File: config.mk
export PLATFORM = ihp-sg13g2
export DESIGN_NAME = clb_cfg_loader_flat
export DESIGN_NICKNAME = d
export VERILOG_FILES = /design/src/rtl/clb_cfg_loader_if.sv /design/src/rtl/clb_cfg_loader.sv /design/src/flat_wrapper.sv
export SDC_FILE = /design/constraint.sdc
export NUM_CORES = 1
export LEC_CHECK = 0
export BUFFER_PORTS_ARGS = -buffer_cell sg13g2_buf_2
export CORE_MARGIN = 20
export CORE_UTILIZATION = 40
export DETAILED_ROUTE_END_ITERATION = 8
export PLACE_DENSITY = 0.62
export SLEW_MARGIN = 20
export SYNTH_ARGS = -nofsm -noshare
export SYNTH_HDL_FRONTEND = slang
export SYNTH_SLANG_ARGS = --single-unit
export TNS_END_PERCENT = 30
File: constraint.sdc
create_clock -name clk -period 3.3 [get_ports clk]
set_input_delay 0.66 -clock clk [delete_from_list [all_inputs] [get_ports clk]]
set_output_delay 0.66 -clock clk [all_outputs]
set_load 0.05 [all_outputs]
File: src/rtl/clb_cfg_loader_if.sv
// ---------------------------------------------------------------------------
// clb_cfg_loader_if
//   Byte-stream handshake carrying configuration bytes into clb_cfg_loader.
//   A byte transfers on a rising clock edge when in_valid and in_ready are
//   both high.
// Signals
//   in_data   [7:0]  configuration byte            (master -> slave)
//   in_valid         in_data holds a byte           (master -> slave)
//   in_ready         slave can accept a byte now    (slave  -> master)
// Modports
//   master : byte source (pads / testbench)
//   slave  : the loader
// ---------------------------------------------------------------------------
interface clb_cfg_loader_if;
  logic [7:0] in_data;
  logic       in_valid;
  logic       in_ready;

  modport master (output in_data, output in_valid, input in_ready);
  modport slave  (input in_data, input in_valid, output in_ready);
endinterface

File: src/rtl/clb_cfg_loader.sv
// ---------------------------------------------------------------------------
// clb_cfg_loader
//   Byte-serial configuration loader for the CLB fabric. A frame is
//   SYNC_BYTE, NBYTES payload bytes (little-endian into the word) and one
//   XOR checksum byte. Payload is assembled in a shadow register; only a
//   frame whose checksum matches is committed to cfg_out, so bad, aborted
//   or timed-out frames never disturb the active configuration.
// Ports
//   clk         clock
//   rst         synchronous reset, active-high
//   cfg_in      byte handshake (clb_cfg_loader_if.slave)
//   cfg_out     active configuration word to the CLB
//   cfg_load    1-cycle pulse: cfg_out updated this cycle
//   cfg_loaded  sticky: a good frame was committed since reset
//   busy        frame in progress
//   err_chk     sticky checksum error, cleared by the next accepted SYNC
//   err_to      sticky timeout error, cleared by the next accepted SYNC
// Build option
//   CLB_CFG_TIMEOUT_EN : when defined, a frame stalled for TIMEOUT_CYCLES
//                        cycles in LOAD/CKSUM is abandoned with err_to=1.
//                        When undefined a frame waits forever, err_to=0.
// ---------------------------------------------------------------------------
module clb_cfg_loader #(
  parameter int                  CFG_BITS       = 64,
  parameter logic [7:0]          SYNC_BYTE      = 8'hA5,
  parameter logic [CFG_BITS-1:0] CFG_INIT       = '0,
  parameter int                  TIMEOUT_CYCLES = 255
) (
  input  logic                clk,
  input  logic                rst,
  clb_cfg_loader_if.slave     cfg_in,
  output logic [CFG_BITS-1:0] cfg_out,
  output logic                cfg_load,
  output logic                cfg_loaded,
  output logic                busy,
  output logic                err_chk,
  output logic                err_to
);

  localparam int NBYTES = CFG_BITS / 8;
  localparam int CNT_W  = (NBYTES > 1) ? $clog2(NBYTES) : 1;

  // Elaboration-time parameter sanity checks.
  if ((CFG_BITS % 8) != 0 || CFG_BITS < 8) begin : g_bad_cfg_bits
    $error("clb_cfg_loader: CFG_BITS must be a positive multiple of 8");
  end
  if (TIMEOUT_CYCLES < 1) begin : g_bad_timeout
    $error("clb_cfg_loader: TIMEOUT_CYCLES must be at least 1");
  end

  typedef enum logic [1:0] {
    ST_IDLE   = 2'd0,
    ST_LOAD   = 2'd1,
    ST_CKSUM  = 2'd2,
    ST_COMMIT = 2'd3
  } state_t;

  state_t              state, next_state;
  logic [CFG_BITS-1:0] shadow;
  logic [CNT_W-1:0]    count;
  logic [7:0]          acc;
  logic                ready;
  logic                accept;
  logic                sync_start;
  logic                chk_fail;
  logic                timeout;

`ifdef CLB_CFG_TIMEOUT_EN
  localparam int GAP_W = $clog2(TIMEOUT_CYCLES + 1);
  logic [GAP_W-1:0] gap;
`endif

  // COMMIT is the only state that stalls the byte stream.
  assign ready           = (state != ST_COMMIT);
  assign cfg_in.in_ready = ready;
  assign accept          = cfg_in.in_valid & ready;

  always_comb begin
    // NOTE: every signal written here gets a default first so no latch is inferred.
    next_state = state;
    sync_start = 1'b0;
    chk_fail   = 1'b0;
    timeout    = 1'b0;
    case (state)
      ST_IDLE: begin
        if (accept && cfg_in.in_data == SYNC_BYTE) begin
          next_state = ST_LOAD;
          sync_start = 1'b1;
        end
      end
      ST_LOAD: begin
        // SYNC_BYTE is ordinary payload here; there is no resync.
        if (accept && count == CNT_W'(NBYTES - 1)) next_state = ST_CKSUM;
      end
      ST_CKSUM: begin
        if (accept) begin
          if (cfg_in.in_data == acc) begin
            next_state = ST_COMMIT;
          end else begin
            next_state = ST_IDLE;
            chk_fail   = 1'b1;
          end
        end
      end
      default: next_state = ST_IDLE;   // ST_COMMIT lasts exactly one cycle
    endcase
`ifdef CLB_CFG_TIMEOUT_EN
    // The gap that reaches the limit is an idle cycle, so it never
    // coincides with an accepted byte.
    if ((state == ST_LOAD || state == ST_CKSUM) && !accept &&
        gap == GAP_W'(TIMEOUT_CYCLES - 1)) begin
      next_state = ST_IDLE;
      timeout    = 1'b1;
    end
`endif
  end

  always_ff @(posedge clk) begin
    // NOTE: clocked state uses non-blocking assignments so every register sees pre-edge values.
    if (rst) begin
      state      <= ST_IDLE;
      busy       <= 1'b0;
      cfg_out    <= CFG_INIT;
      shadow     <= '0;
      count      <= '0;
      acc        <= '0;
      cfg_load   <= 1'b0;
      cfg_loaded <= 1'b0;
      err_chk    <= 1'b0;
    end else begin
      state    <= next_state;
      busy     <= (next_state != ST_IDLE);
      cfg_load <= (state == ST_COMMIT);

      if (state == ST_COMMIT) begin
        cfg_out    <= shadow;
        cfg_loaded <= 1'b1;
      end

      if (sync_start) begin
        count   <= '0;
        acc     <= '0;
        err_chk <= 1'b0;
      end

      if (state == ST_LOAD && accept) begin
        shadow[8*int'(count) +: 8] <= cfg_in.in_data;
        acc                        <= acc ^ cfg_in.in_data;
        count                      <= count + CNT_W'(1);
      end

      if (chk_fail) err_chk <= 1'b1;
      if (timeout)  shadow  <= '0;
    end
  end

`ifdef CLB_CFG_TIMEOUT_EN
  // Gap counter: idle cycles since the last accepted byte while in a frame.
  always_ff @(posedge clk) begin
    if (rst) begin
      gap    <= '0;
      err_to <= 1'b0;
    end else begin
      if (sync_start) err_to <= 1'b0;
      if (timeout)    err_to <= 1'b1;
      if (accept || !(state == ST_LOAD || state == ST_CKSUM) || timeout)
        gap <= '0;
      else
        gap <= gap + GAP_W'(1);
    end
  end
`else
  assign err_to = 1'b0;
`endif

endmodule
File: src/flat_wrapper.sv
// flat-port wrapper written by rule: the top's interface ports become plain ports
module clb_cfg_loader_flat 
#(
  parameter int                  CFG_BITS       = 64,
  parameter logic [7:0]          SYNC_BYTE      = 8'hA5,
  parameter logic [CFG_BITS-1:0] CFG_INIT       = '0,
  parameter int                  TIMEOUT_CYCLES = 255
)
  (clk, rst, cfg_out, cfg_load, cfg_loaded, busy, err_chk, err_to, cfg_in_in_data, cfg_in_in_valid, cfg_in_in_ready);
  clb_cfg_loader_if cfg_in_i ();
  input  logic clk;
  input  logic rst;
  output logic [CFG_BITS-1:0] cfg_out;
  output logic cfg_load;
  output logic cfg_loaded;
  output logic busy;
  output logic err_chk;
  output logic err_to;
  input wire logic [$bits(cfg_in_i.in_data)-1:0] cfg_in_in_data;
  input wire logic [$bits(cfg_in_i.in_valid)-1:0] cfg_in_in_valid;
  output wire logic [$bits(cfg_in_i.in_ready)-1:0] cfg_in_in_ready;
  assign cfg_in_i.in_data = cfg_in_in_data;
  assign cfg_in_i.in_valid = cfg_in_in_valid;
  assign cfg_in_in_ready = cfg_in_i.in_ready;
  clb_cfg_loader #(.CFG_BITS(CFG_BITS), .SYNC_BYTE(SYNC_BYTE), .CFG_INIT(CFG_INIT), .TIMEOUT_CYCLES(TIMEOUT_CYCLES)) u_core (.clk(clk), .rst(rst), .cfg_in(cfg_in_i), .cfg_out(cfg_out), .cfg_load(cfg_load), .cfg_loaded(cfg_loaded), .busy(busy), .err_chk(err_chk), .err_to(err_to));
endmodule
* Word level (Yosys, flattened, before mapping)
Index checks and enable logic that the tools add are counted.
** Storage, ports and cells
- Register bits after elaboration :: 145
- Bits in latches :: 0
- Bits in writable memories :: 0
- Bits in read-only memories :: 0
- Input bits :: 11
- Output and inout port bits :: 70
- Logic and storage cells :: 46
- Memories kept :: 0
** Cells by class
- Add/subtract/negate cells :: 2
- $mul :: 0
- Divide/modulo/power cells :: 0
- Order comparisons :: 0
- Eq/ne operators :: 7
- Shifts and indexed selects :: 2
- Multiplexer cells :: 17
- Bitwise gates (word level) :: 2
- Reductions and logical operators :: 7
** Operators by type and width (number)
- $bwmux 64 :: 1
- $shift 8x33->64 const A :: 1
- $shiftx 8x33->64 :: 1
- $neg 6->33 :: 1
- $mux 8 :: 2
- $eq 8x8->1 :: 1
- $eq 8x8->1 const B :: 1
- $mux 2 :: 4
- $xor 8x8->8 :: 1
- $mux 1 :: 7
- $mux 3 :: 2
- $pmux 2 s3 :: 1
- $reduce_bool 2->1 :: 3
- $eq 2x2->1 const B :: 2
- $add 3x1->3 const B :: 1
- $eq 3x3->1 const B :: 1
- $logic_and 1x1->1 :: 3
- $eq 2x1->1 const B :: 1
- $logic_not 2->1 :: 1
- $ne 2x2->1 const B :: 1
- $and 1x1->1 :: 1

* Longest topological paths before layout
- Depth in word-level cells :: 7
- Gate-level depth with buffers :: 8

* Least setup slack after synthesis
Ideal clock, no wire load.
- Kind :: in2reg
- Start :: input port cfg_in_in_valid
- End :: register u_core.busy
- Setup time :: 0.138 ns
- Arrival :: 1.360 ns
- Path slack :: 1.802 ns
- Stages on the path :: 8
- Path through :: buf_8 > nand3b_1 > buf_4 > nor3_1 > buf_2 > buf_8 > nor2_1 > a221oi_1
** On the way
- Longest elaborated chain between the ends :: 5
- Elaborated cells between the ends (all ways) :: 8
- Those cells by class :: mux (4); bitwise (1); reduce/logical (3)
** RTL lines
- start, declared :: RTL line flat_wrapper.sv:20 : input wire logic [$bits(cfg_in_i.in_valid)-1:0] cfg_in_in_valid;
- $and 1x1->1 (*) :: RTL line clb_cfg_loader.sv:76 : assign accept = cfg_in.in_valid & ready;
- $logic_and 1x1->1, on equally long branches :: RTL line clb_cfg_loader.sv:93, clb_cfg_loader.sv:86
- $mux 2, on equally long branches :: RTL line clb_cfg_loader.sv:93, clb_cfg_loader.sv:86
- $pmux 2 s3 (*) :: RTL line clb_cfg_loader.sv:84 : case (state)
- $reduce_bool 2->1 (*) :: RTL line clb_cfg_loader.sv:132 : busy <= (next_state != ST_IDLE);
- end signal, assigned :: RTL line clb_cfg_loader.sv:132
- end, declared :: RTL line clb_cfg_loader.sv:35 : output logic busy,
Every way passes the cells marked *; elsewhere a longest branch is shown, timed or not.
A chain may end at the register's enable or synchronous reset.

* Worst setup path after layout
- Start :: register u_core.state[0]
- End :: output port cfg_in_in_ready
** On the way
- Longest elaborated chain between the ends :: 1
** RTL lines
- start, declared :: RTL line clb_cfg_loader.sv:58 : state_t state, next_state;
- start signal, assigned :: RTL line clb_cfg_loader.sv:131 : state <= next_state;
- $ne 2x2->1 :: RTL line clb_cfg_loader.sv:74 : assign ready = (state != ST_COMMIT);
- end, declared :: RTL line flat_wrapper.sv:21 : output wire logic [$bits(cfg_in_i.in_ready)-1:0] cfg_in_in_ready;
Every way passes these cells.

==> metrics.md <==
| Metric | Value |
|---|---|
| Status | `finished with violations` |
| Failing checks | `max-fanout violations` |
| Synth Warn # | `1` |
| Initial antenna violation count | `0` |
| Post-Place Cell Area | `13600 sq um` |
| Setup-failing EPs final | `0` |
| Synthesized flop and latch total | `145` |
| Clk Latency, worst-skew pair | `~0.37 ns` |
| Max IR drop VDD | `0.0342 V` |
| WL final | `22500 microns` |
| Fin nets | `999` |
| Slowest CP cell | `and2_1` |
| Worst rel slew slack | `a little over four fifths` |
| Area delta synth->final | `28.2%` |
| Mapped cell area | `11900 sq um` |
| Fill cell count | `1640` |
| Final instance area | `15200 sq um` |
| Fin Setup TNS | `0 ns` |
| I/O pins | `81` |
| Hold Buf Count CTS | `0` |
| Fin worst setup slack | `1.37 ns` |
| Seq. cell area | `7100 sq um` |
| Final ANT Viol Nets | `0` |
| Setup WS pre-CTS | `1.24 ns` |
| CTS Buf Count | `49` |
| Pins Over Slew Limit | `0` |
| Hold Vio Cnt, Final | `0` |
| Critical path startpoint category | `flop` |
| CTS tree | `built` |
| Static leakage | `904 nW` |
| GRT Total Usage | `6.79%` |
| Die width | `~210 microns` |
| Min Tclk post-route | `1.93 ns` |
| Vias | `5234` |
| Register area share after synthesis | `about 60%` |
| Router iterations before antenna repair | `4` |
| Count of input and output buffers | `79` |
| GPL Wtd Cong | `0.493` |
| Root Buffer | `buf_8` |
| Setup Buffers After CTS | `0` |
| DR vias/cell | `5.23` |
| Die area | `45100 sq um` |
| Vias in the first global route | `5480` |
| Worst path cell trace | `and2_1 -> inv_1 -> buf_2` |
| Final HPWL DP | `16900 microns` |
| Die height | `roughly 210 microns` |
| CTS max path bufs | `3` |
| Synthesized instance count | `roughly 700` |
| Placed cell count | `937` |
| Hold Slack | `0.292 ns` |
| Drc violations | `0` |
| Fin util | `53.2%` |
| Fmax | `0.517 GHz` |
| CTS H-tree depth | `5` |
| Syn avg cell area | `between 15 and 20 sq um` |
| WL/cell | `roughly 22 microns` |
| Final Skew | `0.00334 ns` |
| Pwr Density | `297 nW/um^2` |
| Critical Path RT | `2.64 ns` |
| Maxcap violations | `0` |
| Clk sinks | `145` |
| Crit path arrival time | `1.27 ns` |
| Well tap count | `0` |
| Total power | `~4.5 mW` |
| CP Max Fanout | `8` |
| Crit path largest cell delay | `0.25 ns` |
| GRT overflow | `0` |
| Worst Max-Slew Pin Slew | `0.406 ns` |
| Area used by multi-input combinational logic | `4100 sq um` |
| Clk pin slew, worst setup/hold paths | `0.03 ns` |
| Post-synth cell types | `26` |
| Site Rows | `44` |
| RSZ-0062 raised after global routing | `false` |
| Antenna Cells | `0` |
| Largest net degree at the start of global routing | `17` |
| Worst Hold Class | `reg2reg` |
| Final period util | `58.6%` |
| Share of layout cells above drive strength 1 | `13.5%` |
| DRT iter0 DRCs | `227` |
| Initial core utilization | `around 42%` |
| Setup CP Type | `reg2out` |
| Max-fanout violation count | `1` |
| Finished Layout Cells | `1001` |
| Post-cts resize count | `0` |
| Core Area | `about 29000 sq um` |
| Type of destination of the critical path | `primary output` |
| First-pass GRT wire length | `~35000 microns` |
cell usage after synthesis, drive strengths merged:
library cell  instances  area share, %
a21o                  1           0.11
dfrbpq              145             60
a21oi               135             10
tielo                 1          0.061
nand2               207             13
a221oi               12            1.5
nor4                  5           0.73
nand4                 3           0.28
buf                  57            4.4
and4                  1           0.12
nand3b                1           0.11
nor2                  3           0.18
nor2b                 7           0.54
nand2b               65            5.0
inv                  23            1.1
and2                  5           0.38
tiehi                 1          0.061
o21ai                13           0.99
nor3                  5           0.63
nand3                 1          0.076
xor2                  8           0.98
logic make-up (layout without fill, tap and decap cells):
kind of cell    after synthesis  in the layout  synth area share [%]
other cells                   2            146                 0.122
simple gates                303            303                  20.7
flops                       145            145                  59.9
xor+xnor                      8              8                 0.978
buf+inv                      80            238                  5.49
compound gates              161            161                  12.9
worst max-delay path, delay by kind of cell, from the launching register on:
family,cells,cell delay (ns)
simple gates,1,0.25
buf+inv,2,0.44
flops,1,0.22
cells in the final DEF (no fill, tap or decap), types with 4 or more instances in the layout:
master	count
xor2_1	8
dfrbpq_1	145
nor3_2	4
a21oi_1	135
nor2b_1	7
buf_16	16
nand2_1	207
buf_8	33
inv_1	38
buf_1	72
a221oi_1	12
and2_1	5
o21ai_1	13
buf_2	79
nand2b_1	65
tiehi	145
cell type report:
| class | instances | area share [%] |
|---|---|---|
| Multi-Input combinational cell | 472 | 26.9 |
| Clock buffer | 49 | 9.89 |
| Sequential cell | 145 | 46.7 |
| Clock inverter | 15 | 0.537 |
| Inverter | 23 | 0.823 |
| Tie cell | 146 | 6.97 |
| Timing Repair Buffer | 151 | 8.15 |
final timing paths:
check	slack [ns]	start	to	cells after the start
worst max-delay path	1.37	u_core.state[0]	cfg_in_in_ready	3
worst min-delay path	0.29	u_core.shadow[41]	u_core.cfg_out[41]	2
worst max register to register	1.54	u_core.state[0]	u_core.cfg_out[43]	8
worst min register to register	0.29	u_core.shadow[41]	u_core.cfg_out[41]	2
power by group:
part           switching [mW]  internal (mW)
clock                   0.620           1.45
combinational          0.0559         0.0122
sequential           0.000104           2.38
total                   0.676           3.84
sequential cells by signal (all words and copies together) (netlist names):
signal,count
u_core.cfg_out,64
u_core.cfg_load,1
u_core.state,2
u_core.busy,1
u_core.err_chk,1
u_core.cfg_loaded,1
u_core.acc,8
u_core.shadow,64
u_core.count,3
metal layers:
metal   track usage [%]  vias to the layer above  wire length, microns
Metal1                -                     2840                     -
Metal5                0                        -                     0
Metal3             10.5                       76                  9690
Metal4           0.0395                        0                   546
Metal2             17.5                     2318                 12300
Note: power is estimated with default switching activity, not from simulation.
